Note: the PDK is modified. The flow below ran on ASAP7 with modified .lib files, in which the cells' delays, pin capacitances and power were randomly rescaled. The results are therefore not those of the original ASAP7. The other PDK files (.lef, .gds, wire RC) are unchanged.

===== src/rtl/cdc_apb_pkg.sv =====
// Shared constants and types for the CDC-to-APB bridge.
//   - command opcodes carried in the first byte of a host frame
//   - status codes returned as the last byte of every response
//   - FSM state encoding used by cdc_apb_master
package cdc_apb_pkg;

    localparam logic [7:0] OP_READ    = 8'h52;  // 'R'
    localparam logic [7:0] OP_WRITE   = 8'h57;  // 'W'

    localparam logic [7:0] ST_OK      = 8'h00;
    localparam logic [7:0] ST_SLVERR  = 8'h01;
    localparam logic [7:0] ST_TIMEOUT = 8'h02;
    localparam logic [7:0] ST_BADOP   = 8'hFF;

    typedef enum logic [2:0] {
        S_IDLE,
        S_ADDR,
        S_DATA,
        S_SETUP,
        S_ACCESS,
        S_RESP
    } state_e;

    function automatic logic is_opcode(input logic [7:0] b);
        return (b == OP_READ) || (b == OP_WRITE);
    endfunction

endpackage


===== src/rtl/cdc_apb_master_if.sv =====
// Byte-stream and APB signal bundle around cdc_apb_master.
//   rx_*   : command bytes from the CDC out stream (valid/ready)
//   tx_*   : response bytes to the CDC in stream (valid/ready)
//   P*     : APB initiator port
// Modports:
//   master : view of the bridge itself
//   slave  : view of the surrounding environment (CDC core + APB fabric)
interface cdc_apb_master_if;

    logic [7:0]  rx_data_i;
    logic        rx_valid_i;
    logic        rx_ready_o;

    logic [7:0]  tx_data_o;
    logic        tx_valid_o;
    logic        tx_ready_i;

    logic [31:0] PADDR;
    logic        PSEL;
    logic        PENABLE;
    logic        PWRITE;
    logic [31:0] PWDATA;
    logic [31:0] PRDATA;
    logic        PREADY;
    logic        PSLVERR;

    modport master (
        input  rx_data_i, rx_valid_i,
        output rx_ready_o,
        output tx_data_o, tx_valid_o,
        input  tx_ready_i,
        output PADDR, PSEL, PENABLE, PWRITE, PWDATA,
        input  PRDATA, PREADY, PSLVERR
    );

    modport slave (
        output rx_data_i, rx_valid_i,
        input  rx_ready_o,
        input  tx_data_o, tx_valid_o,
        output tx_ready_i,
        input  PADDR, PSEL, PENABLE, PWRITE, PWDATA,
        output PRDATA, PREADY, PSLVERR
    );

endinterface


===== src/rtl/cdc_apb_resp_ser.sv =====
// Response serialiser: on load_i captures either 4 data bytes + status
// (with_data_i=1) or just the status byte, then presents them LSB first on
// a valid/ready stream. done_o pulses in the cycle the final byte is
// accepted; valid drops on the following edge.
// Ports:
//   clk, rst     : clock, async active-high reset
//   load_i       : capture data_i/status_i and start sending
//   with_data_i  : 1 -> 5-byte response, 0 -> status only
//   data_i       : read data, sent LSB first
//   status_i     : status byte, always last
//   tx_data_o / tx_valid_o / tx_ready_i : output stream
//   done_o       : last byte handshake this cycle
module cdc_apb_resp_ser (
    input  logic        clk,
    input  logic        rst,
    input  logic        load_i,
    input  logic        with_data_i,
    input  logic [31:0] data_i,
    input  logic [7:0]  status_i,
    output logic [7:0]  tx_data_o,
    output logic        tx_valid_o,
    input  logic        tx_ready_i,
    output logic        done_o
);

    logic [4:0][7:0] resp_q, resp_d;
    logic [2:0]      idx_q, idx_d;
    logic [2:0]      last_q, last_d;
    logic            valid_q, valid_d;
    logic            hs;

    assign hs         = valid_q & tx_ready_i;
    assign done_o     = hs && (idx_q == last_q);
    assign tx_valid_o = valid_q;
    // Output is a pure register mux, so data cannot change while stalled.
    assign tx_data_o  = resp_q[idx_q];

    always_comb begin
        resp_d  = resp_q;
        idx_d   = idx_q;
        last_d  = last_q;
        valid_d = valid_q;
        if (load_i) begin
            resp_d  = with_data_i ? {status_i, data_i} : {32'h0, status_i};
            last_d  = with_data_i ? 3'd4 : 3'd0;
            idx_d   = 3'd0;
            valid_d = 1'b1;
        end else if (hs) begin
            if (idx_q == last_q) begin
                valid_d = 1'b0;
                idx_d   = 3'd0;
            end else begin
                idx_d   = idx_q + 3'd1;
            end
        end
    end

    always_ff @(posedge clk or posedge rst) begin
        if (rst) begin
            resp_q  <= '0;
            idx_q   <= '0;
            last_q  <= '0;
            valid_q <= 1'b0;
        end else begin
            resp_q  <= resp_d;
            idx_q   <= idx_d;
            last_q  <= last_d;
            valid_q <= valid_d;
        end
    end

endmodule


===== src/rtl/cdc_apb_master.sv =====
// Host-driven APB initiator fed by a USB CDC byte stream.
// Frame: opcode (0x52 read / 0x57 write), 4 address bytes LSB first,
// and for writes 4 data bytes LSB first. One APB transfer per frame.
// Response: reads return 4 PRDATA bytes then status, writes return status;
// an unknown opcode returns 0xFF alone.
// Ports:
//   PCLK, PRESET : single clock, async active-high reset
//   bus          : stream + APB bundle (master modport)
//   busy_o       : FSM not idle
// Parameters:
//   TIMEOUT : max ACCESS cycles without PREADY (0 = wait forever)
//   TO_W    : timeout counter width, 2**TO_W > TIMEOUT
module cdc_apb_master
    import cdc_apb_pkg::*;
#(
    parameter int TIMEOUT = 255,
    parameter int TO_W    = 8
) (
    input  logic              PCLK,
    input  logic              PRESET,
    cdc_apb_master_if.master  bus,
    output logic              busy_o
);

    state_e          state_q, state_d;
    logic [1:0]      cnt_q, cnt_d;
    logic [31:0]     paddr_q, paddr_d;
    logic [31:0]     pwdata_q, pwdata_d;
    logic            pwrite_q, pwrite_d;
    logic [TO_W-1:0] to_q, to_d;
    logic [TO_W:0]   to_next;
    logic            to_hit;

    logic            rx_ready;
    logic            rx_hs;

    logic            ser_load;
    logic            ser_with;
    logic [31:0]     ser_data;
    logic [7:0]      ser_status;
    logic            ser_done;

    // Ready depends only on state (and reset), never on rx_valid_i.
    assign rx_ready = ~PRESET &
                      ((state_q == S_IDLE) || (state_q == S_ADDR) || (state_q == S_DATA));
    assign rx_hs    = bus.rx_valid_i & rx_ready;

    // One extra bit so the compare is exact even when TIMEOUT = 2**TO_W-1.
    assign to_next = {1'b0, to_q} + 1'b1;
    assign to_hit  = (TIMEOUT != 0) && (to_next == (TO_W+1)'(TIMEOUT));

    always_comb begin
        state_d    = state_q;
        cnt_d      = cnt_q;
        paddr_d    = paddr_q;
        pwdata_d   = pwdata_q;
        pwrite_d   = pwrite_q;
        to_d       = to_q;
        ser_load   = 1'b0;
        ser_with   = 1'b0;
        ser_data   = '0;
        ser_status = ST_OK;

        case (state_q)
            S_IDLE: begin
                if (rx_hs) begin
                    if (is_opcode(bus.rx_data_i)) begin
                        pwrite_d = (bus.rx_data_i == OP_WRITE);
                        cnt_d    = 2'd0;
                        state_d  = S_ADDR;
                    end else begin
                        ser_load   = 1'b1;
                        ser_status = ST_BADOP;
                        state_d    = S_RESP;
                    end
                end
            end
            S_ADDR: begin
                if (rx_hs) begin
                    paddr_d[{cnt_q, 3'b000} +: 8] = bus.rx_data_i;
                    cnt_d = cnt_q + 2'd1;  // wraps to 0, ready for DATA
                    if (cnt_q == 2'd3)
                        state_d = pwrite_q ? S_DATA : S_SETUP;
                end
            end
            S_DATA: begin
                if (rx_hs) begin
                    pwdata_d[{cnt_q, 3'b000} +: 8] = bus.rx_data_i;
                    cnt_d = cnt_q + 2'd1;
                    if (cnt_q == 2'd3)
                        state_d = S_SETUP;
                end
            end
            S_SETUP: begin
                to_d    = '0;
                state_d = S_ACCESS;
            end
            S_ACCESS: begin
                if (bus.PREADY) begin
                    ser_load   = 1'b1;
                    ser_with   = ~pwrite_q;
                    ser_data   = bus.PRDATA;
                    ser_status = bus.PSLVERR ? ST_SLVERR : ST_OK;
                    state_d    = S_RESP;
                end else if (to_hit) begin
                    // Abort: read data bytes go out as zeros.
                    ser_load   = 1'b1;
                    ser_with   = ~pwrite_q;
                    ser_status = ST_TIMEOUT;
                    state_d    = S_RESP;
                end else begin
                    to_d = to_next[TO_W-1:0];
                end
            end
            S_RESP: begin
                if (ser_done)
                    state_d = S_IDLE;
            end
            default: state_d = S_IDLE;
        endcase
    end

    always_ff @(posedge PCLK or posedge PRESET) begin
        if (PRESET) begin
            state_q  <= S_IDLE;
            cnt_q    <= '0;
            paddr_q  <= '0;
            pwdata_q <= '0;
            pwrite_q <= 1'b0;
            to_q     <= '0;
        end else begin
            state_q  <= state_d;
            cnt_q    <= cnt_d;
            paddr_q  <= paddr_d;
            pwdata_q <= pwdata_d;
            pwrite_q <= pwrite_d;
            to_q     <= to_d;
        end
    end

    cdc_apb_resp_ser u_ser (
        .clk         (PCLK),
        .rst         (PRESET),
        .load_i      (ser_load),
        .with_data_i (ser_with),
        .data_i      (ser_data),
        .status_i    (ser_status),
        .tx_data_o   (bus.tx_data_o),
        .tx_valid_o  (bus.tx_valid_o),
        .tx_ready_i  (bus.tx_ready_i),
        .done_o      (ser_done)
    );

    assign bus.rx_ready_o = rx_ready;
    assign bus.PADDR      = paddr_q;
    assign bus.PWDATA     = pwdata_q;
    assign bus.PWRITE     = pwrite_q;
    assign bus.PSEL       = (state_q == S_SETUP) || (state_q == S_ACCESS);
    assign bus.PENABLE    = (state_q == S_ACCESS);
    assign busy_o         = (state_q != S_IDLE);

endmodule

===== src/flat_wrapper.sv =====
// flat-port wrapper written by rule: the top's interface ports become plain ports
module cdc_apb_master_flat import cdc_apb_pkg::*;
#(
    parameter int TIMEOUT = 255,
    parameter int TO_W    = 8
)
  (PCLK, PRESET, busy_o, bus_rx_data_i, bus_rx_valid_i, bus_rx_ready_o, bus_tx_data_o, bus_tx_valid_o, bus_tx_ready_i, bus_PADDR, bus_PSEL, bus_PENABLE, bus_PWRITE, bus_PWDATA, bus_PRDATA, bus_PREADY, bus_PSLVERR);
  cdc_apb_master_if bus_i ();
  input  logic PCLK;
  input  logic PRESET;
  output logic busy_o;
  input wire logic [$bits(bus_i.rx_data_i)-1:0] bus_rx_data_i;
  input wire logic [$bits(bus_i.rx_valid_i)-1:0] bus_rx_valid_i;
  output wire logic [$bits(bus_i.rx_ready_o)-1:0] bus_rx_ready_o;
  output wire logic [$bits(bus_i.tx_data_o)-1:0] bus_tx_data_o;
  output wire logic [$bits(bus_i.tx_valid_o)-1:0] bus_tx_valid_o;
  input wire logic [$bits(bus_i.tx_ready_i)-1:0] bus_tx_ready_i;
  output wire logic [$bits(bus_i.PADDR)-1:0] bus_PADDR;
  output wire logic [$bits(bus_i.PSEL)-1:0] bus_PSEL;
  output wire logic [$bits(bus_i.PENABLE)-1:0] bus_PENABLE;
  output wire logic [$bits(bus_i.PWRITE)-1:0] bus_PWRITE;
  output wire logic [$bits(bus_i.PWDATA)-1:0] bus_PWDATA;
  input wire logic [$bits(bus_i.PRDATA)-1:0] bus_PRDATA;
  input wire logic [$bits(bus_i.PREADY)-1:0] bus_PREADY;
  input wire logic [$bits(bus_i.PSLVERR)-1:0] bus_PSLVERR;
  assign bus_i.rx_data_i = bus_rx_data_i;
  assign bus_i.rx_valid_i = bus_rx_valid_i;
  assign bus_rx_ready_o = bus_i.rx_ready_o;
  assign bus_tx_data_o = bus_i.tx_data_o;
  assign bus_tx_valid_o = bus_i.tx_valid_o;
  assign bus_i.tx_ready_i = bus_tx_ready_i;
  assign bus_PADDR = bus_i.PADDR;
  assign bus_PSEL = bus_i.PSEL;
  assign bus_PENABLE = bus_i.PENABLE;
  assign bus_PWRITE = bus_i.PWRITE;
  assign bus_PWDATA = bus_i.PWDATA;
  assign bus_i.PRDATA = bus_PRDATA;
  assign bus_i.PREADY = bus_PREADY;
  assign bus_i.PSLVERR = bus_PSLVERR;
  cdc_apb_master #(.TIMEOUT(TIMEOUT), .TO_W(TO_W)) u_core (.PCLK(PCLK), .PRESET(PRESET), .bus(bus_i), .busy_o(busy_o));
endmodule

===== config.mk =====
export PLATFORM = asap7
export DESIGN_NAME = cdc_apb_master_flat
export DESIGN_NICKNAME = d
export VERILOG_FILES = /design/src/rtl/cdc_apb_pkg.sv /design/src/rtl/cdc_apb_master_if.sv /design/src/rtl/cdc_apb_resp_ser.sv /design/src/rtl/cdc_apb_master.sv /design/src/flat_wrapper.sv
export SDC_FILE = /design/constraint.sdc
export NUM_CORES = 1
export LEC_CHECK = 0
export BUFFER_PORTS_ARGS = -buffer_cell BUFx2_ASAP7_75t_R
export CAP_MARGIN = 20
export CORE_ASPECT_RATIO = 2
export CORE_UTILIZATION = 30
export CORNER = TC
export CTS_CLUSTER_DIAMETER = 10
export DETAILED_ROUTE_END_ITERATION = 10
export PLACE_DENSITY = 0.58
export SLEW_MARGIN = 20
export SYNTH_ARGS = -nofsm -noshare
export SYNTH_HDL_FRONTEND = slang
export SYNTH_HIERARCHICAL = 1
export SYNTH_MINIMUM_KEEP_SIZE = 0
export SYNTH_SLANG_ARGS = --single-unit
export TC_NLDM_LIB_FILES = /design/modified/asap7sc7p5t_AO_RVT_TT_nldm_211120.lib /design/modified/asap7sc7p5t_INVBUF_RVT_TT_nldm_220122.lib /design/modified/asap7sc7p5t_OA_RVT_TT_nldm_211120.lib /design/modified/asap7sc7p5t_SIMPLE_RVT_TT_nldm_211120.lib /design/modified/asap7sc7p5t_SEQ_RVT_TT_nldm_220123.lib

===== constraint.sdc =====
# times in ps, capacitances in fF
create_clock -name PCLK -period 490 [get_ports PCLK]
set_clock_uncertainty 5 [all_clocks]
set_input_delay 49 -clock PCLK [delete_from_list [all_inputs] [get_ports PCLK]]
set_output_delay 49 -clock PCLK [all_outputs]
set_load 2 [all_outputs]

===== asap7_excerpts/config.mk =====
# Some lines of asap7/config.mk
# A value set with ?= is a default, which the design's own settings replace.
export DONT_USE_CELLS          = *x1p*_ASAP7* *xp*_ASAP7*
export DONT_USE_CELLS          += SDF* ICG*
export MIN_ROUTING_LAYER       ?= M2
export MIN_CLK_ROUTING_LAYER   ?= M4
export MAX_ROUTING_LAYER       ?= M7

===== asap7_excerpts/tech.lef =====
# Some lines of asap7/lef/asap7_tech_1x_201209.lef
LAYER M2
  TYPE ROUTING ;
  DIRECTION HORIZONTAL ;
  WIDTH 0.018 ;
  PITCH 0.045 0.036 ;
END M2
LAYER M3
  TYPE ROUTING ;
  DIRECTION VERTICAL ;
  PITCH 0.036 ;
  WIDTH 0.018 ;
END M3
LAYER M4
  TYPE ROUTING ;
  DIRECTION HORIZONTAL ;
  PITCH 0.048 ;
  WIDTH 0.024 ;
END M4
LAYER M5
  TYPE ROUTING ;
  DIRECTION VERTICAL ;
  PITCH 0.048 ;
  WIDTH 0.024 ;
END M5
LAYER M6
  TYPE ROUTING ;
  DIRECTION HORIZONTAL ;
  PITCH 0.064 ;
  WIDTH 0.032 ;
END M6
LAYER M7
  TYPE ROUTING ;
  DIRECTION VERTICAL ;
  PITCH 0.064 ;
  WIDTH 0.032 ;
  TYPE ROUTING ;
  DIRECTION VERTICAL ;
END M7
# Some lines of asap7/lef/asap7sc7p5t_28_R_1x_220121a.lef
SITE asap7sc7p5t
  CLASS CORE ;
  SIZE 0.054 BY 0.270 ;
END asap7sc7p5t

===== asap7_excerpts/setRC.tcl =====
# Some lines of asap7/setRC.tcl
# kohm/um and fF/um, for estimates until the routed wires are extracted.
set_layer_rc -layer M2 -resistance 4.62311E-02 -capacitance 1.84542E-01
set_layer_rc -layer M3 -resistance 3.63251E-02 -capacitance 1.53955E-01
set_layer_rc -layer M4 -resistance 2.03083E-02 -capacitance 1.89434E-01
set_layer_rc -layer M5 -resistance 1.93005E-02 -capacitance 1.71593E-01
set_layer_rc -layer M6 -resistance 1.18619E-02 -capacitance 1.76146E-01
set_layer_rc -layer M7 -resistance 1.25311E-02 -capacitance 1.47030E-01
set_wire_rc -signal -resistance 3.23151E-02 -capacitance 1.73323E-01
set_wire_rc -clock -resistance 5.13971E-02 -capacitance 1.44549E-01

===== asap7_excerpts/modified/cells.lib =====
/* Modified .lib (not the original ASAP7 values) */
/* Excerpt of the modified library that the flow read. Cells: for some kinds of gate, the type with
   the most instances after synthesis of the first run. It also covers part of the worst setup path
   after layout of the first run. Some of that path's arcs have their delay table, with only the
   index points near the path's slews and loads. Where several tables fit an arc's edges, the
   slowest sets its delay; tables that set no delay on this path are left out. The other tables are
   samples, cut to their first index points. Units and nominal conditions, the same in each file,
   are given once. Other cells, attributes and tables are omitted. */
/* /design/modified/asap7sc7p5t_AO_RVT_TT_nldm_211120.lib (modified) */
library (asap7sc7p5t_AO_RVT_TT_nldm_211120) {
  delay_model : table_lookup;
  capacitive_load_unit (1,ff);
  leakage_power_unit : "1pW";
  time_unit : "1ps";
  voltage_unit : "1V";
  input_threshold_pct_fall : 50;
  input_threshold_pct_rise : 50;
  nom_voltage : 0.7;
  output_threshold_pct_fall : 50;
  output_threshold_pct_rise : 50;
  slew_lower_threshold_pct_fall : 10;
  slew_lower_threshold_pct_rise : 10;
  slew_upper_threshold_pct_fall : 90;
  slew_upper_threshold_pct_rise : 90;
  lu_table_template (delay_template_7x7_x1) {
    variable_1 : input_net_transition;
    variable_2 : total_output_net_capacitance;
  }
  power_lut_template (power_template_7x7_x1) {
    variable_1 : input_transition_time;
    variable_2 : total_output_net_capacitance;
  }
  cell (AO21x1_ASAP7_75t_R) {
    area : 0.08748;
    leakage_power () {
      value : 166.226;
    }
    pin (Y) {
      direction : output;
      function : "(A1 * A2) + (B)";
      internal_power () {
        related_pin : "B";
        when : "(!A1 * !A2)";
        rise_power (power_template_7x7_x1) {
          index_1 ("5, 10");
          index_2 ("0.72, 1.44");
          values ( \
            "0.0656968, 0.0683319", \
            "0.0629928, 0.065479" \
          );
        }
      }
    }
    pin (A1) {
      direction : input;
      capacitance : 0.550465;
    }
    pin (A2) {
      direction : input;
      capacitance : 0.56432;
    }
    pin (B) {
      direction : input;
      capacitance : 0.56503;
    }
  }
  cell (AO221x2_ASAP7_75t_R) {
    area : 0.16038;
    pin (Y) {
      direction : output;
      function : "(A1 * A2) + (B1 * B2) + (C)";
      timing () {
        related_pin : "C";
        timing_sense : positive_unate;
        timing_type : combinational;
        when : "(A1 * !A2 * B1 * !B2)";
        cell_fall (delay_template_7x7_x1) {
          index_1 ("10, 20");
          index_2 ("1.44, 2.88");
          values ( \
            "34.5813, 38.465", \
            "36.8769, 40.7532" \
          );
        }
      }
    }
    pin (A1) {
      direction : input;
      capacitance : 0.466637;
    }
    pin (A2) {
      direction : input;
      capacitance : 0.432763;
    }
    pin (B1) {
      direction : input;
      capacitance : 0.512383;
    }
    pin (B2) {
      direction : input;
      capacitance : 0.479869;
    }
    pin (C) {
      direction : input;
      capacitance : 0.47647;
    }
  }
}
/* /design/modified/asap7sc7p5t_INVBUF_RVT_TT_nldm_220122.lib (modified) */
library (asap7sc7p5t_INVBUF_RVT_TT_nldm_211120) {
  lu_table_template (delay_template_7x7_x1) {
    variable_1 : input_net_transition;
    variable_2 : total_output_net_capacitance;
  }
  cell (BUFx2_ASAP7_75t_R) {
    area : 0.0729;
    leakage_power () {
      value : 188.268;
    }
    pin (Y) {
      direction : output;
      function : "A";
      timing () {
        related_pin : "A";
        timing_sense : positive_unate;
        timing_type : combinational;
        cell_fall (delay_template_7x7_x1) {
          index_1 ("5, 10, 20, 40");
          index_2 ("1.44, 2.88");
          values ( \
            "22.9016, 26.6819", \
            "24.9913, 28.7986", \
            "29.5545, 33.2557", \
            "37.5364, 41.4428" \
          );
        }
      }
    }
    pin (A) {
      direction : input;
      capacitance : 0.59305;
    }
  }
  cell (BUFx3_ASAP7_75t_R) {
    area : 0.08748;
    pin (Y) {
      direction : output;
      function : "A";
      timing () {
        related_pin : "A";
        timing_sense : positive_unate;
        timing_type : combinational;
        cell_rise (delay_template_7x7_x1) {
          index_1 ("80, 160, 320");
          index_2 ("5.76, 11.52, 23.04");
          values ( \
            "49.052, 58.8537, 77.9241", \
            "61.2116, 71.0355, 90.0402", \
            "76.9773, 87.1022, 105.977" \
          );
        }
      }
    }
    pin (A) {
      direction : input;
      capacitance : 0.698845;
    }
  }
  cell (INVx1_ASAP7_75t_R) {
    area : 0.04374;
    leakage_power () {
      value : 70.0876;
    }
    pin (Y) {
      direction : output;
      function : "!A";
      timing () {
        related_pin : "A";
        timing_sense : negative_unate;
        timing_type : combinational;
        cell_rise (delay_template_7x7_x1) {
          index_1 ("5, 10, 20");
          index_2 ("0.72, 1.44, 2.88");
          values ( \
            "6.14736, 8.75871, 13.8622", \
            "7.74243, 10.3382, 15.4085", \
            "10.3179, 13.5891, 18.8365" \
          );
        }
      }
    }
    pin (A) {
      direction : input;
      capacitance : 0.539337;
    }
  }
}
/* /design/modified/asap7sc7p5t_OA_RVT_TT_nldm_211120.lib (modified) */
library (asap7sc7p5t_OA_RVT_TT_nldm_211120) {
  lu_table_template (delay_template_7x7_x1) {
    variable_1 : input_net_transition;
    variable_2 : total_output_net_capacitance;
  }
  cell (OA211x2_ASAP7_75t_R) {
    area : 0.11664;
    leakage_power () {
      value : 232.916;
    }
    pin (Y) {
      direction : output;
      function : "(A1 * B * C) + (A2 * B * C)";
      timing () {
        related_pin : "C";
        timing_sense : positive_unate;
        timing_type : combinational;
        when : "(A1 * A2 * B)";
        cell_fall (delay_template_7x7_x1) {
          index_1 ("20, 40, 80");
          index_2 ("1.44, 2.88, 5.76");
          values ( \
            "39.9988, 43.8692, 49.9589", \
            "47.2853, 51.15, 57.277", \
            "60.8867, 64.8143, 70.9523" \
          );
        }
      }
    }
    pin (A1) {
      direction : input;
      capacitance : 0.595472;
    }
    pin (A2) {
      direction : input;
      capacitance : 0.630628;
    }
    pin (B) {
      direction : input;
      capacitance : 0.480451;
    }
    pin (C) {
      direction : input;
      capacitance : 0.493434;
    }
  }
}
/* /design/modified/asap7sc7p5t_SIMPLE_RVT_TT_nldm_211120.lib (modified) */
library (asap7sc7p5t_SIMPLE_RVT_TT_nldm_211120) {
  lu_table_template (delay_template_7x7_x1) {
    variable_1 : input_net_transition;
    variable_2 : total_output_net_capacitance;
  }
  power_lut_template (power_template_7x7_x1) {
    variable_1 : input_transition_time;
    variable_2 : total_output_net_capacitance;
  }
  cell (AND3x1_ASAP7_75t_R) {
    area : 0.08748;
    leakage_power () {
      value : 227.718;
    }
    pin (Y) {
      direction : output;
      function : "(A * B * C)";
      timing () {
        related_pin : "A";
        timing_sense : positive_unate;
        timing_type : combinational;
        cell_rise (delay_template_7x7_x1) {
          index_1 ("5, 10");
          index_2 ("0.72, 1.44, 2.88");
          values ( \
            "22.3413, 26.1993, 32.7973", \
            "23.663, 27.5693, 34.0915" \
          );
        }
      }
    }
    pin (A) {
      direction : input;
      capacitance : 0.507189;
    }
    pin (B) {
      direction : input;
      capacitance : 0.475593;
    }
    pin (C) {
      direction : input;
      capacitance : 0.474969;
    }
  }
  cell (NAND2x1_ASAP7_75t_R) {
    area : 0.08748;
    leakage_power () {
      value : 114.044;
    }
    pin (Y) {
      direction : output;
      function : "(!A) + (!B)";
      timing () {
        related_pin : "B";
        timing_sense : negative_unate;
        timing_type : combinational;
        cell_fall (delay_template_7x7_x1) {
          index_1 ("80, 160");
          index_2 ("0.72, 1.44, 2.88");
          values ( \
            "15.5017, 20.7463, 29.1198", \
            "18.6921, 25.822, 37.3112" \
          );
        }
      }
    }
    pin (A) {
      direction : input;
      capacitance : 0.960478;
    }
    pin (B) {
      direction : input;
      capacitance : 0.960621;
    }
  }
  cell (NOR2x1_ASAP7_75t_R) {
    area : 0.08748;
    leakage_power () {
      value : 118.991;
    }
    pin (Y) {
      direction : output;
      function : "(!A * !B)";
      timing () {
        related_pin : "A";
        timing_sense : negative_unate;
        timing_type : combinational;
        cell_rise (delay_template_7x7_x1) {
          index_1 ("5, 10, 20");
          index_2 ("0.72, 1.44");
          values ( \
            "9.49606, 12.3667", \
            "11.0345, 13.9278", \
            "13.4771, 16.6966" \
          );
        }
      }
      internal_power () {
        related_pin : "B";
        rise_power (power_template_7x7_x1) {
          index_1 ("5, 10, 20");
          index_2 ("0.72, 1.44, 2.88");
          values ( \
            "0.132287, 0.13488, 0.136743", \
            "0.128093, 0.132082, 0.133189", \
            "0.125213, 0.127339, 0.129701" \
          );
        }
      }
    }
    pin (A) {
      direction : input;
      capacitance : 0.801088;
    }
    pin (B) {
      direction : input;
      capacitance : 0.813744;
    }
  }
  cell (OR3x1_ASAP7_75t_R) {
    area : 0.08748;
    leakage_power () {
      value : 128.422;
    }
    pin (Y) {
      direction : output;
      function : "(A) + (B) + (C)";
      timing () {
        related_pin : "A";
        timing_sense : positive_unate;
        timing_type : combinational;
        cell_rise (delay_template_7x7_x1) {
          index_1 ("5, 10, 20");
          index_2 ("0.72, 1.44, 2.88");
          values ( \
            "11.7081, 14.4012, 19.519", \
            "13.1828, 15.8707, 20.9966", \
            "15.7128, 18.4072, 23.5388" \
          );
        }
      }
    }
    pin (A) {
      direction : input;
      capacitance : 0.556018;
    }
    pin (B) {
      direction : input;
      capacitance : 0.519878;
    }
    pin (C) {
      direction : input;
      capacitance : 0.520147;
    }
  }
  cell (TIEHIx1_ASAP7_75t_R) {
    area : 0.04374;
    leakage_power () {
      value : 2.02548;
    }
    pin (H) {
      direction : output;
      function : "1";
    }
  }
  cell (XNOR2x2_ASAP7_75t_R) {
    area : 0.16038;
    leakage_power () {
      value : 416.305;
    }
    pin (Y) {
      direction : output;
      function : "(A * B) + (!A * !B)";
      timing () {
        related_pin : "A";
        timing_sense : positive_unate;
        timing_type : combinational;
        when : "B";
        cell_rise (delay_template_7x7_x1) {
          index_1 ("5, 10");
          index_2 ("1.44, 2.88");
          values ( \
            "17.6518, 20.6308", \
            "18.5825, 21.5612" \
          );
        }
      }
    }
    pin (A) {
      direction : input;
      capacitance : 0.865663;
    }
    pin (B) {
      direction : input;
      capacitance : 0.83691;
    }
  }
}
/* /design/modified/asap7sc7p5t_SEQ_RVT_TT_nldm_220123.lib (modified) */
library (asap7sc7p5t_SEQ_RVT_TT_nldm_220123) {
  lu_table_template (delay_template_7x7) {
    variable_1 : input_net_transition;
    variable_2 : total_output_net_capacitance;
  }
  power_lut_template (passive_power_template_7x1) {
    variable_1 : input_transition_time;
  }
  cell (DFFASRHQNx1_ASAP7_75t_R) {
    area : 0.37908;
    leakage_power () {
      value : 698.303;
    }
    pin (QN) {
      direction : output;
      function : "IQN";
      timing () {
        related_pin : "CLK";
        timing_sense : non_unate;
        timing_type : rising_edge;
        cell_rise (delay_template_7x7) {
          index_1 ("10, 20");
          index_2 ("11.52, 23.04");
          values ( \
            "96.7076, 139.03", \
            "99.8163, 141.996" \
          );
        }
      }
    }
    pin (CLK) {
      direction : input;
      capacitance : 0.55085;
      internal_power () {
        when : "(!D * !RESETN * !SETN * !QN)";
        rise_power (passive_power_template_7x1) {
          index_1 ("5, 10");
          values ( \
            "0.173559, 0.17167" \
          );
        }
      }
    }
    pin (D) {
      direction : input;
      capacitance : 0.668398;
    }
    pin (RESETN) {
      direction : input;
      capacitance : 0.88035;
    }
    pin (SETN) {
      direction : input;
      capacitance : 1.28455;
    }
    ff (IQN,IQNN) {
      clear : "!SETN";
      clocked_on : "CLK";
      next_state : "!D";
      preset : "!RESETN";
    }
  }
}

Results with the modified .lib:
; Yosys cells after proc, flatten, opt, wreduce, memory -nomap -nowiden
; Index checks and enable logic that the tools add are counted.
[word_totals]
ff_bits = 125
in_bits = 46
output_inout_bits = 78
word_cells = 112
[classes]
n_addsub = 4
n_lt_le_gt_ge = 1
n_eq_ne = 21
n_shift = 2
n_mux = 46
n_bitwise = 5
n_reduce_logical = 19
[ops]
columns = cell, count
row1 = $bwmux 32, 2
row2 = $mux 32, 2
row3 = $mux 8, 6
row4 = $mux 40, 1
row5 = $mux 3, 13
row6 = $pmux 8 s2, 2
row7 = $shift 8x7->32 const A, 1
row8 = $shiftx 8x7->32, 1
row9 = $bmux 8 s3, 1
row10 = $pmux 3 s6, 1
row11 = $eq 8x7->1 const B, 2
row12 = $mux 1, 12
row13 = $ne 2x1->1 const B, 5
row14 = $ne 2x2->1 const B, 5
row15 = $add 8x1->9 const B, 1
row16 = $eq 9x8->1 const B, 1
row17 = $mux 2, 4
row18 = $reduce_bool 2->1, 4
row19 = $neg 5->7, 1
row20 = $reduce_and 7->1, 1
row21 = $eq 3x2->1 const B, 2
row22 = $eq 3x3->1 const B, 2
row23 = $reduce_and 2->1, 3
row24 = $reduce_and 3->1, 2
row25 = other kinds (17), 23

; Longest topological paths before layout
; Gate-level depths: netlist of the first run.
[logic_depth]
depth_word = 9
ltp_mapped = 11
ltp_nobuf = 8

; Cells and area by module
; The synthesis of the first run kept the hierarchy.
[by_module_without_submodules]
columns = mod, n_inst, cells_each, area_per_inst_um2, seq_area_each_um2
row1 = cdc_apb_master, 1, 440, 59.632, 29.568
row2 = cdc_apb_resp_ser, 1, 223, 33.680, 17.059

; Worst setup path before layout of the first run
; No wires, ideal clock.
[synth_path]
path_type = input port to flip-flop
from = input port PRESET
to = register u_core/u_ser/resp_q[20] (netlist bit)
setup_time_ps = 8.0
t_arrival_ps = 414.9
t_required_ps = 477.0
slack_ps = 62.1
stages = 7
n_path_buf = 1
path_cell_list = INVx2 AND5x1 AND2x2 AO21x1 INVx1 BUFx2 AO22x1
[synth_via]
elab_chain_len = 5
[synth_rtl]
columns = item, line
row1 = from (decl), flat_wrapper.sv:10  ; input logic PRESET;
row2 = $not 1->1, cdc_apb_master.sv:44  ; assign rx_ready = ~PRESET &
row3 = $and 1x1->1, cdc_apb_master.sv:44
row4 = $and 1x1->1, cdc_apb_master.sv:46  ; assign rx_hs = bus.rx_valid_i & rx_ready;
row5 = $mux 1, cdc_apb_master.sv:66  ; if (rx_hs) begin
row6 = $pmux 1 s2, cdc_apb_master.sv:64  ; case (state_q)
row7 = net u_core.ser_load, cdc_apb_master.sv:37  ; logic ser_load;
row8 = to (signal assigned), cdc_apb_resp_ser.sv:65  ; resp_q <= resp_d;
row9 = to (decl), cdc_apb_resp_ser.sv:26  ; logic [4:0][7:0] resp_q, resp_d;
; The timed path passes the listed nets, and every way through them passes these cells.
; A chain may end at the register's enable or synchronous reset.

; Worst setup path in the final report of the first run
[layout_path]
from = register u_core.u_ser.idx_q[1]
to = output port bus_tx_data_o[4]
[layout_via]
elab_chain_len = 2
[layout_rtl]
columns = item, line
row1 = from (decl), cdc_apb_resp_ser.sv:27  ; logic [2:0] idx_q, idx_d;
row2 = from (signal assigned), cdc_apb_resp_ser.sv:66  ; idx_q <= idx_d;
row3 = $bmux 8 s3, cdc_apb_resp_ser.sv:36  ; assign tx_data_o = resp_q[idx_q];
row4 = $mux 8 (not written as such), cdc_apb_resp_ser.sv:36
row5 = to (decl), flat_wrapper.sv:15  ; output wire logic [$bits(bus_i.tx_data_o)-1:0] bus_tx_data_o;
; No other way between the ends. The select of a mux whose other input is x is not followed.

; Use of the excerpt's cells after synthesis of the first run
[synth_cell_usage]
columns = cell_type, count, total_area_um2
row1 = INVx1, 132, 5.774
row2 = DFFASRHQNx1, 123, 46.627
row3 = AO21x1, 75, 6.561
row4 = NOR2x1, 68, 5.949
row5 = AND3x1, 43, 3.762
row6 = NAND2x1, 30, 2.624
row7 = BUFx2, 22, 1.604
row8 = OA211x2, 17, 1.983
row9 = OR3x1, 10, 0.875
row10 = BUFx3, 5, 0.437
row11 = AO221x2, 4, 0.642
row12 = XNOR2x2, 3, 0.481
row13 = TIEHIx1, 2, 0.087
row14 = other types (23), 129, 15.907
row15 = total, 663, 93.312

; Worst setup path after layout of the first run, arc by arc
; With extracted wires. A load is pins plus wire; the timer also models wire resistance, so a delay can differ from the table's value at that load.
[layout_launch]
path_type = flip-flop to output port
launch_clock_arrival_ps = 102.1
[layout_path_arcs]
columns = cell_type, arc, edges, wire_delay_in_ps, input_transition_ps, fanout, load_fF, arc_delay_ps, t_out_ps
row1 = DFFASRHQNx1, CLK->QN, rise->rise, 0.0, 16.6, 16, 14.97, 108.5, 210.5
row2 = BUFx3, A->Y, rise->rise, 3.1, 137.9, 21, 18.93, 75.6, 289.2
row3 = NAND2x1, B->Y, rise->fall, 8.9, 86.1, 1, 0.69, 15.5, 313.6
row4 = OA211x2, C->Y, fall->fall, 0.1, 20.1, 1, 0.54, 37.6, 351.3
row5 = AO221x2, C->Y, fall->fall, 0.0, 11.8, 1, 1.17, 34.2, 385.6
row6 = BUFx2, A->Y, fall->fall, 0.2, 12.7, 1, 2.22, 28.2, 413.9
[layout_capture]
t_arrival_ps = 414.2
t_required_ps = 436.0
slack_ps = 21.8

Results with the modified .lib:
==> results of run 1 <==
==> cells by family (layout without fill, tap and decap cells) <==
family          Yosys count  after routing  synth area share (%)
simple gates            183            183                  17.9
buf+inv                 173            367                  10.8
compound gates          177            177                  20.4
other cells               2            123                0.0938
flops                   123            123                  50.0
xor+xnor                  5              5                 0.859
==> worst reg2reg max path: stages (launching register included) <==
cell and delay (ps):
DFFASRHQNx1_ASAP7_75t_R 92, AND5x1_ASAP7_75t_R 63, AND2x2_ASAP7_75t_R 46, AO21x1_ASAP7_75t_R 50, INVx1_ASAP7_75t_R 21, BUFx3_ASAP7_75t_R 52, NAND2x1_ASAP7_75t_R 34, OA21x2_ASAP7_75t_R 24
==> layer usage <==
layer	global-route usage [%]	share of wire, %
M7	0	0
M6	0	0
M5	1.88	2.3
M4	2.49	8.9
M3	12.5	47
M2	16.4	42
==> through the flow <==
step	util, %	area (um^2)	total power (uW)	setup WS (ps)	hold WS, ps
2_1_floorplan	-	98.6	613	62.1	47.5
3_3_place_gp	35.5	109	706	98.1	49.1
3_5_place_dp	35.5	109	707	89.1	49.5
4_1_cts	40.3	124	1070	20.9	1.60
5_1_grt	40.3	124	1110	5.83	2.76
6_report	40.3	124	1070	21.8	5.12
==> where the power goes <==
group | total (uW) | leakage, uW | switching (uW) | internal [uW]
Clock | 357 | 0.0170 | 182 | 176
Combinational | 409 | 0.0817 | 249 | 160
Sequential | 300 | 0.0523 | 71.8 | 229
Total | 1070 | 0.151 | 502 | 564
==> synth_stat cells (3+ instances only) <==
library cell / count
AND2x2_ASAP7_75t_R: 11
AND3x1_ASAP7_75t_R: 43
AND4x1_ASAP7_75t_R: 6
AO21x1_ASAP7_75t_R: 75
AO21x2_ASAP7_75t_R: 5
AO221x1_ASAP7_75t_R: 5
AO221x2_ASAP7_75t_R: 4
AO22x1_ASAP7_75t_R: 34
AO32x1_ASAP7_75t_R: 4
AOI21x1_ASAP7_75t_R: 9
BUFx12f_ASAP7_75t_R: 3
BUFx2_ASAP7_75t_R: 22
BUFx3_ASAP7_75t_R: 5
BUFx6f_ASAP7_75t_R: 8
DFFASRHQNx1_ASAP7_75t_R: 123
INVx1_ASAP7_75t_R: 132
NAND2x1_ASAP7_75t_R: 30
NOR2x1_ASAP7_75t_R: 68
OA211x2_ASAP7_75t_R: 17
OA21x2_ASAP7_75t_R: 16
OAI21x1_ASAP7_75t_R: 7
OR2x2_ASAP7_75t_R: 4
OR3x1_ASAP7_75t_R: 10
XNOR2x2_ASAP7_75t_R: 3
==> sequential cells by signal (all words and copies together), names as in the netlist <==
register / cells
u_core/bus.PWDATA: 32
u_core/u_ser/resp_q: 40
u_core/state_q: 3
u_core/u_ser/tx_valid_o: 1
u_core/bus.PADDR: 32
u_core/u_ser/last_q: 1
u_core/to_q: 8
u_core/bus.PWRITE: 1
u_core/cnt_q: 2
u_core/u_ser/idx_q: 3
==> final cells by class <==
type / count / area (um^2)
inverter: 133 / 5.85
sequential: 123 / 46.6
tap: 184 / 5.37
timing repair buffer: 202 / 14.8
fill: 1544 / 184
tie: 123 / 5.38
multi-input combinational: 365 / 36.5
clock buffer: 20 / 6.62
clock inverter: 12 / 3.06
==> worst max path at each step <==
stage,end,slack (ps),cells after the start
final,bus_tx_data_o[4],22,5
after global routing,bus_tx_data_o[4],6,5
after CTS,bus_tx_data_o[4],21,5
after detailed placement,u_core/u_ser/idx_q[1],89,9
after global placement,u_core/u_ser/idx_q[1],98,9
after floorplan,u_core/u_ser/resp_q[20],62,7
==> results.md, run 1 <==
- The number of cells in the design after placement is 1059.
- The final count of negative-setup-slack endpoints is 0.
- Adding up every negative setup slack in the final design gives 0 ps.
- For flop-to-flop paths, the worst setup slack is 83 ps.
- The startpoint of the most critical hold path is bus_rx_data_i[7].
- The antenna cell count is 0.
- The number of antenna-violating nets in the routed design is 0.
- The number of clock sinks seen by CTS is 123.
- The later-pin clock latency in the skew report is 104 ps.
- The number of warning messages in the yosys log is 34.
- Dividing the detail-routed wire length by the instance count gives 1.83 um.
- The core region area is 309 um^2.
- The hold-critical path depth is 3.
- The cts-stage hold buffer count is 71.
- Dividing the detail-routed via count by the number of cells gives 6.00.
- The top cell types in the final layout, fill and taps aside, are 194 x BUFx2_ASAP7_75t_R, 131 x INVx1_ASAP7_75t_R, 123 x DFFASRHQNx1_ASAP7_75t_R, 123 x TIEHIx1_ASAP7_75t_R, 75 x AO21x1_ASAP7_75t_R.
- TritonCTS built the clock tree.
- The count of input and output buffers is 123.
- The flip-flop and latch count after synthesis is 123.
- At the pin with the least slew margin, the transition time is 212 ps.
- The first detailed-routing pass ran for 4 iterations.
- The largest individual stage delay along the critical path comes from the cell DFFASRHQNx1_ASAP7_75t_R.
- The number of cells on the worst reg-to-reg path is 7.
- The number of gates resized after CTS was 0.
- The top achievable clock speed is 2.14 GHz.
- The initial utilization of the core area, before any placement, comes to 30.2%.
- The netlist area before placement is 93.3 um^2.
- The congestion estimate from routability-driven global placement came to 0.543.
- The power per cell area is 8590 mW/mm^2.
- The number of buffers and inverters on the critical path is 2.
- The flow ran to the end, and the final reports show no timing, DRC or antenna violations.
- Of all nets on the critical path, the largest fanout is 21.
- The first global-routing pass estimated 3350 um of wire.
- The DRC marker count from the first detailed-route iteration is 151.
- The HPWL after detailed placement is 1500 um.
- After floorplanning, the core was divided into 92 placement rows.
- The top cell type by area accounts for 50.0% of the synthesized area.
- After the flow finishes, the layout carries non-filler instances totaling 1162.
- Wire segments on M3 add up to 1000 um in the final route.
- The leakage power is 0.151 uW.
- In this run the count of I/O pins placed on the die edge is 124.
- The number of max-slew violations in the final report is 0.
- The floorplan step set the die width to 14.5 um.
- Grouping stages by cell kind, the critical path spends the most delay in flip-flops.
- The endpoint of the worst hold path is u_core/bus.PWDATA[15].
- Setup repair after global routing left no endpoint under its margin.
- Measured along the y axis, the die boundary spans 26.9 um.
- The routed design uses 189 um of M4 wire.
- The largest net degree at the start of global routing is 46.
- The max capacitance violation total is 0.
- The worst hold path belongs to the class input pin to flop.
- The H-tree generated during clock tree synthesis spans 4 levels.
- By area the synthesized netlist is led by DFFASRHQNx1_ASAP7_75t_R 50%, AO21x1_ASAP7_75t_R 7.0%, NOR2x1_ASAP7_75t_R 6.4%, INVx1_ASAP7_75t_R 6.2%, AO22x1_ASAP7_75t_R 4.8%.
- The total routing resource utilization after global routing is 6.74%.
- The fraction of the cycle the final worst path needs is 95.5%.
- The destination of the worst register-to-register timing path is u_core/u_ser/last_q[2].
- A synthesized cell averages 0.141 um^2.
- The number of global-route vias before repair is 6315.
- STA puts the critical path data arrival time at 414 ps.
- The time the worst path needs with I/O delays and setup is 468 ps.
- Headroom to the max-slew limit came out at 33.7%.
- After detailed routing, the number of remaining DRC violations is 0.
- After detailed routing, the total wire length is 2130 um.
- Traced cell by cell, the critical path runs through BUFx3 -> NAND2x1 -> OA211x2 -> AO221x2 -> BUFx2.
- The number of buffers added by the clock tree synthesis step is 17.
- For this block, wires on M2 add up to 889 um.
- The maximum VDD drop is 2.33 mV.
- The clock transition time at the flip-flop clock pins of the worst setup and hold paths is 17 ps.
- The via count is 6974.
- Leaving out fill and tap cells, the most frequent cell in the layout is BUFx2_ASAP7_75t_R.
- Synthesis handed over a netlist of 663 instances.
- No sink is reached through more buffers than the 2 on the longest clock path.
- The setup fix buffers added after clock tree synthesis is 0.
- The post-route netlist has 31.0% of its cells at a drive strength greater than 1.
- The synthesized design spends more area on one cell type than any other, namely DFFASRHQNx1_ASAP7_75t_R.
- The count of distinct cell types in the synthesized netlist is 36.
- Of the synthesized area, sequential elements account for 50.0%.
- The class of the most critical setup path is flop to output port.
- The total congestion overflow after global routing is 0.
- The net count of the finished layout is 1011.
- The critical path starts at u_core/u_ser/idx_q[1].
- The synthesis-to-finish area growth is 33.2%.
- STA puts the critical path data required time at 436 ps.
- In this design, the stage delay of the slowest critical-path cell is 108 ps.
- The count of final hold-check violations is 0.
- The cell at the root of the clock tree is BUFx8_ASAP7_75t_R.
- In this run the critical register-to-register path is launched from u_core/state_q[0].
- The endpoint kind of the worst setup timing path is an output port.
- The total die area is 390 um^2.
- STA classifies the critical path startpoint as a flop.
- The most used flip-flop cell after synthesis is DFFASRHQNx1_ASAP7_75t_R.
- The share of async-settable or async-resettable flops after synthesis is 100%.
Power figures use the tool's default switching activity.
==> run 2: changes to the inputs <==
Settings changed: ABC_AREA from default to 1, PLACE_DENSITY 0.58 to 0.57.
Results with the modified .lib:
==> run 2 against run 1 <==
Compared with the run above:
- total power up 0.26%
- final area up 5.2%
- cell count up 8.3%
- clock power down 5%
- combinational power up 18%
- highest routed layer unchanged
==> results.md, run 2 <==
- The max capacitance violation total is 0.
- Detailed placement ended at an HPWL of 1790 um.
- The flip-flop and latch count after synthesis is 123.
- The count of H-tree levels built during CTS is 4.
- The die boundary width is 15.0 um.
- The register with the most flip-flops in the layout has 40 of them.
- The commonest register cell after synthesis is DFFASRHQNx1_ASAP7_75t_R.
- The number of cells in the design after placement is 1161.
- The most instantiated library cell after synthesis is INVx1_ASAP7_75t_R.
- The floorplan step defined a die boundary enclosing 417 um^2.
- CTS saw 123 sinks.
- In this run the tightest slew margin relative to its limit is 34.5%.
- The final core utilization is 39.5%.
- The fraction of the cycle the final worst path needs is 92.6%.
- Entering global routing, the biggest net connects 46 pins.
- The run finished with clean final reports.
- The synthesized area divided by synthesized cell count is 0.134 um^2.
- The worst hold path begins at bus_PRDATA[8].
- After layout, the design draws a total of 1070 uW.
- Input and output buffers added on the ports amount to 123.
- The core region area is 331 um^2.
- The first detailed-routing pass ran for 4 iterations.
- The slew at the pin with the worst max-slew slack is 210 ps.
- The signal arrival time at the worst endpoint is 400 ps.
- The total congestion overflow after global routing is 0.
- The cell row count is 95.
- The initial utilization of the core area, before any placement, comes to 30.4%.
- The routed layout has 7268 vias.
- Dividing the detail-routed wire length by the instance count gives 1.89 um.
- The total routing resource utilization after global routing is 7.18%.
- The launch point of the worst path is u_core/state_q[2].
- For this run, the top clock speed supported by timing is 2.20 GHz.
- Across the VDD grid, the largest voltage drop is 2.56 mV.
- The required time at the worst-slack endpoint is 436 ps.
- The number of buffers added by the clock tree synthesis step is 17.
- The number of instances in the synthesized netlist is 750.
- The layout cell share with drive strength beyond 1 is 28.8%.
- In this run the static leakage power is 0.153 uW.
- The number of setup buffers added after CTS is 0.
- The tightest min-delay check is of the input pin to flop type.
- The peak fanout along the critical path is 38.
- The cell at the root of the clock tree is BUFx8_ASAP7_75t_R.
- STA classifies the critical path startpoint as a flop.
- From bottom edge to top edge, the die measures 27.9 um.
- In this run, the number of DRC markers left after iteration 0 of detailed routing was 158.
- The library cell used most frequently in the layout, excluding fill and tap cells, is BUFx2_ASAP7_75t_R.
- The number of warning messages in the yosys log is 34.
- The sequential area share after synthesis is 46.3%.
- After detailed routing, the number of remaining DRC violations is 0.
- Summing every instance area after synthesis gives 101 um^2.
- The synthesis-to-finish area growth is 30.0%.
- After clock tree synthesis, the clock-pin slew on the worst setup and hold paths is 16 ps.
- Setup repair after global routing left no endpoint under its margin.
- The later-pin clock latency in the skew report is 108 ps.
- The number of antenna-violating nets in the routed design is 0.
- The routed design could run at a clock period as short as 454 ps.
- The net count of the finished layout is 1101.
- The number of max-slew violations in the final report was 0.
- The antenna cell count is 0.
- The number of gates resized after cts is 0.
- Leaving out fill and tap cells, the most frequent cells in the layout are 188 x BUFx2_ASAP7_75t_R, 160 x INVx1_ASAP7_75t_R, 134 x NOR2x1_ASAP7_75t_R, 123 x DFFASRHQNx1_ASAP7_75t_R, 123 x TIEHIx1_ASAP7_75t_R.
- For this design the top-level I/O count stands at 124.
- Summed over all layers, the routed wires come to 2370 um.
- The TritonCTS clock tree is done.
- The number of global-route vias before repair was 6783.
- The endpoint kind of the worst setup timing path is an output port.
- By startpoint and endpoint, the worst setup path is classified as flop to output port.
- The startpoint of the lowest-slack register-to-register path is u_core/to_q[0].
- The setup TNS is 0 ps.
- The worst hold margin is 4.03 ps.
- The register with the most flip-flops is u_core/u_ser/resp_q.
- The post-synthesis cell type with the largest combined area is DFFASRHQNx1_ASAP7_75t_R.
- The top cell type by area accounts for 46.3% of the synthesized area.
- The first global-routing pass estimated 3680 um of wire.
- The finished layout holds 1258 standard cells, fillers aside.
- The congestion estimate from routability-driven global placement came to 0.556.
- The power per cell area is 8180 mW/mm^2.
- In the synthesized netlist the async set-or-reset flop fraction comes to 100%.
- By area the synthesized netlist is led by DFFASRHQNx1_ASAP7_75t_R 46%, NOR2x1_ASAP7_75t_R 12%, INVx1_ASAP7_75t_R 7.0%, AO22x1_ASAP7_75t_R 5.2%, AO21x1_ASAP7_75t_R 4.9%.
- In the routed layout, each cell is associated on average with a via count of 5.78.
- The count of final hold-check violations is 0.
- The final count of negative-setup-slack endpoints is 0.
- In the synthesized netlist, the cells that appear most often are 162 x INVx1_ASAP7_75t_R, 134 x NOR2x1_ASAP7_75t_R, 123 x DFFASRHQNx1_ASAP7_75t_R.
- Counting along the longest clock path gives a buffer depth of 2.
- In this run, distinct cell masters in the synthesized netlist total 34.
[run 2: changes by cell type after synthesis, sizes merged, moves of 7 or more]
cell	delta
NOR2	+70
INV	+40
AOI21	+31
OA211	-15
AND2	-9
AO221	-9
AO21	-7
BUF	-7
[run 2: cell families (layout without fill, tap and decap cells)]
logic type | after synthesis | count (layout) | synth area share, %
other cells | 2 | 123 | 0.0869
flops | 123 | 123 | 46.3
buf+inv | 206 | 403 | 11.7
xor+xnor | 5 | 5 | 0.797
simple gates | 231 | 231 | 21.4
compound gates | 183 | 183 | 19.7
[run 2: layer usage]
layer | track usage (%) | vias up | share of wire (%) | routed length (um)
M7 | 0 | - | 0 | 0
M6 | 0 | 0 | 0 | 0
M5 | 2.02 | 0 | 2.4 | 57
M4 | 2.96 | 46 | 7.8 | 184
M3 | 15.9 | 335 | 54 | 1280
M2 | 14.0 | 4057 | 36 | 848
M1 | - | 2830 | - | -
[run 2: path summary, 6_finish.rpt]
kind,end,slack (ps),cells after the start
worst min-delay path,u_core/u_ser/resp_q[8],4,4
worst max register to register,u_core/u_ser/resp_q[17],73,11
min in group asynchronous,u_core/state_q[0],13,3
worst min register to register,u_core/u_ser/tx_valid_o,49,1
max in group asynchronous,u_core/bus.PWDATA[17],345,4
worst max-delay path,bus_PSEL,36,6
[run 2: timing repair]
action	4_1_cts	5_1_grt
endpoints found under the setup margin	0	0
hold endpoints to repair	93	2
hold buffers	62	3
[run 2: area by class of cell]
class	instances	area (um^2)
Clock inverter	11	2.14
Fill cell	1674	200
Sequential cell	123	46.6
Tie cell	123	5.38
Clock buffer	21	6.42
Timing Repair Buffer	198	14.6
Tap cell	190	5.54
Inverter	173	7.86
Multi-Input combinational cell	419	42.2
[run 2: per-stage QoR]
stage	instance area, um^2	worst slack, ps
after CTS	131	28.4
final	131	36.2
after floorplan	106	121
after global routing	131	16.5
after detailed placement	117	78.8
after global placement	117	83.8
[run 2: critical path, stage by stage, from the launching register on]
cell and delay, ps:
DFFASRHQNx1_ASAP7_75t_R 69, INVx4_ASAP7_75t_R 18, AND3x1_ASAP7_75t_R 30, BUFx3_ASAP7_75t_R 63
NOR2x1_ASAP7_75t_R 38, INVx2_ASAP7_75t_R 34, BUFx2_ASAP7_75t_R 42
[run 2: power by group]
group          internal [uW]  leakage (uW)  switching [uW]
clock                    165        0.0159             175
sequential               205        0.0439            42.6
combinational            142        0.0934             340
==> run 3: changes to the inputs <==
Settings changed: CORE_ASPECT_RATIO 2 to 0.9.
Results with the modified .lib:
==> run 3 against run 2 <==
Compared with the run above:
- via count grew 1.4%
- sequential cell count is the same
- first-iteration DRC count shrank 5.7%
- routed wire length shrank 4.7%
- global-route usage shrank 0.30 points
- total power shrank 6.7%
- worst setup slack lost 12 ps
- worst hold slack gained 3.0 ps
- register-to-register slack lost 10 ps
- maximum frequency shrank 2.5%
- final area shrank 1.3%
- largest cell class unchanged
==> results.md, run 3 (same netlist as run 2, synthesis figures left out) <==
- The flow ran to the end, and the final reports show no timing, DRC or antenna violations.
- The finished cells cover 129 um^2.
- The clock transition time at the flip-flop clock pins of the worst setup and hold paths is 24 ps.
- The number of cells in the design after placement is 1100.
- The register with the most flip-flops in the final layout is u_core/u_ser/resp_q.
- Global routing used 6.88% of the available tracks.
- The net count of the finished layout is 1119.
- The signal arrival time at the worst endpoint is 412 ps.
- The cell at the root of the clock tree is BUFx4_ASAP7_75t_R.
- Summed over all cells, the static leakage comes to 0.150 uW.
- The initial core utilization is 30.2%.
- The path class of the tightest hold or removal check is input pin to flop.
- The total die area is 413 um^2.
- The top achievable clock speed is 2.15 GHz.
- Across the VDD grid, the largest voltage drop is 2.93 mV.
- The final cell count without fillers is 1214.
- The count of final hold-check violations is 0.
- The y dimension of the die is 19.4 um.
- In this run the worst path has a maximum fanout of 38.
- The routed length per instance is 1.86 um.
- The fraction of the cycle the final worst path needs is 95.0%.
- Setup repair after global routing left no endpoint under its margin.
- In this run the tightest slew margin relative to its limit is 29.5%.
- Routed signal wires occupy layers up through M5.
- Dividing the detail-routed via count by the number of cells gives 6.07.
- The first detailed-routing pass ran for 3 iterations.
- The startpoint of the lowest-slack register-to-register path is u_core/to_q[0].
- Input and output buffers added on the ports amount to 123.
- The number of antenna diodes in the final layout is 0.
- The setup TNS is 0 ps.
- The time the worst path needs with I/O delays and setup is 466 ps.
- After layout, the worst setup slack is 24.3 ps.
- In the detailed route, the total length drawn on M3 is 1090 um.
- The floorplan step defined a core boundary enclosing 333 um^2.
- The number of clock sinks seen by CTS is 123.
- The final count of negative-setup-slack endpoints is 0.
- The later pin in the worst-skew pair is clocked with a latency of 117 ps.
- The final wirelength is 2260 um.
- For this run, design rule violations remaining after detail routing come to 0.
- The largest net degree at the start of global routing is 46.
- Summed over all nets, wire length on M4 after detailed routing comes to 201 um.
- The longest clock path from root to sink contains 2 buffers.
- The die boundary width is 21.3 um.
- After detailed placement, the total cell area comes to 116 um^2.
- The endpoint kind of the worst setup timing path is an output port.
- Tracing the worst setup path back leads to its startpoint at u_core/state_q[2].
- Summed over all nets, the half-perimeter wirelength after detailed placement is 1580 um.
- TritonCTS built the clock tree.
- Summed over all layers, the global routing overflow is 0.
- The area growth from synthesis to layout is 28.2%.
- The placer congestion estimate is 0.561.
- The worst setup path is of the flop to output port kind.
- In this run the core area contains 64 standard-cell rows.
- The count of H-tree levels built during CTS is 4.
- The type of origin of the critical path is a flop.
- The worst-case setup slack after placement is 72.1 ps.
- The startpoint identified for the worst hold timing path is bus_PRDATA[8].
- The number of antenna-violating nets in the routed design is 0.
- The number of max-slew violations in the final report came to 0.
- The number of ports placed on the die boundary is 124.
- After detailed routing, the wire length on M2 is 879 um.
- The library cells used most frequently in the layout, excluding fill and tap cells, are 205 x BUFx2_ASAP7_75t_R, 160 x INVx1_ASAP7_75t_R, 134 x NOR2x1_ASAP7_75t_R, 123 x DFFASRHQNx1_ASAP7_75t_R, 123 x TIEHIx1_ASAP7_75t_R.
- The post-route netlist has 30.0% of its cells at a drive strength greater than 1.
- The required time at the worst-slack endpoint is 436 ps.
- The first global-routing pass estimated 3540 um of wire.
- The slew at the pin with the worst max-slew slack is 226 ps.
- The number of global-route vias before repair is 7078.
- Max-cap violations in this run came to 0.
- The DRC marker count from the first detailed-route iteration is 149.
- Buffers inserted during clock tree synthesis total 17.
- The flip-flop count of the largest register after layout is 40.
- Dividing total power by cell area gives a power density of 7740 mW/mm^2.
- Detailed routing inserted a total of 7371 vias.
- Leaving out fill and tap cells, the most frequent cell in the layout is BUFx2_ASAP7_75t_R.
-- run 3: worst max-delay path, cell delays in order, from the launching register on --
cell and delay (ps):
DFFASRHQNx1_ASAP7_75t_R 72, INVx4_ASAP7_75t_R 19, AND3x1_ASAP7_75t_R 31, BUFx4_ASAP7_75t_R 61, NOR2x1_ASAP7_75t_R 35, INVx2_ASAP7_75t_R 33
BUFx2_ASAP7_75t_R 40
-- run 3: timing repair --
action,in CTS,in global routing
hold buffers,81,1
setup buffers,0,0
hold endpoints to repair,179,3
setup endpoints to repair,0,1
gates resized for setup,0,1
-- run 3: final timing paths --
check	end	slack, ps	cells after the start
worst max register to register	u_core/u_ser/resp_q[34]	63	11
worst max-delay path	bus_PSEL	24	6
worst min-delay path	u_core/u_ser/resp_q[8]	7	5
min in group asynchronous	u_core/u_ser/resp_q[2]	7	3
max in group asynchronous	u_core/bus.PADDR[0]	321	4
worst min register to register	u_core/u_ser/tx_valid_o	48	1
-- run 3: area by class of cell --
cell class / instances / area [um^2]
Sequential cell: 123 / 46.6
Multi-Input combinational cell: 419 / 42.2
Tie cell: 123 / 5.38
Timing Repair Buffer: 216 / 16.0
Inverter: 173 / 7.86
Clock inverter: 14 / 3.46
Tap cell: 128 / 3.73
Clock buffer: 18 / 3.81
Fill cell: 1617 / 204
-- run 3: layer usage --
layer	vias up	track usage, %
M4	95	2.86
M3	363	13.6
M6	0	0
M2	4047	15.0
M7	-	0
M5	0	2.25
M1	2866	-
-- run 3: power by group --
group / leakage [uW] / switching [uW] / internal, uW
registers: 0.0439 / 39.3 / 204
logic: 0.0955 / 339 / 144
clock network: 0.0107 / 165 / 107
total: 0.150 / 544 / 455
-- run 3: stage by stage --
step                utilization [%]  hold WS (ps)  total power [uW]
global placement               34.8          48.3               723
finish                         38.7          7.07               998
global route                   38.7         0.351              1050
floorplan                         -          47.1               635
detailed placement             34.8          48.9               725
CTS                            38.7         0.789              1010
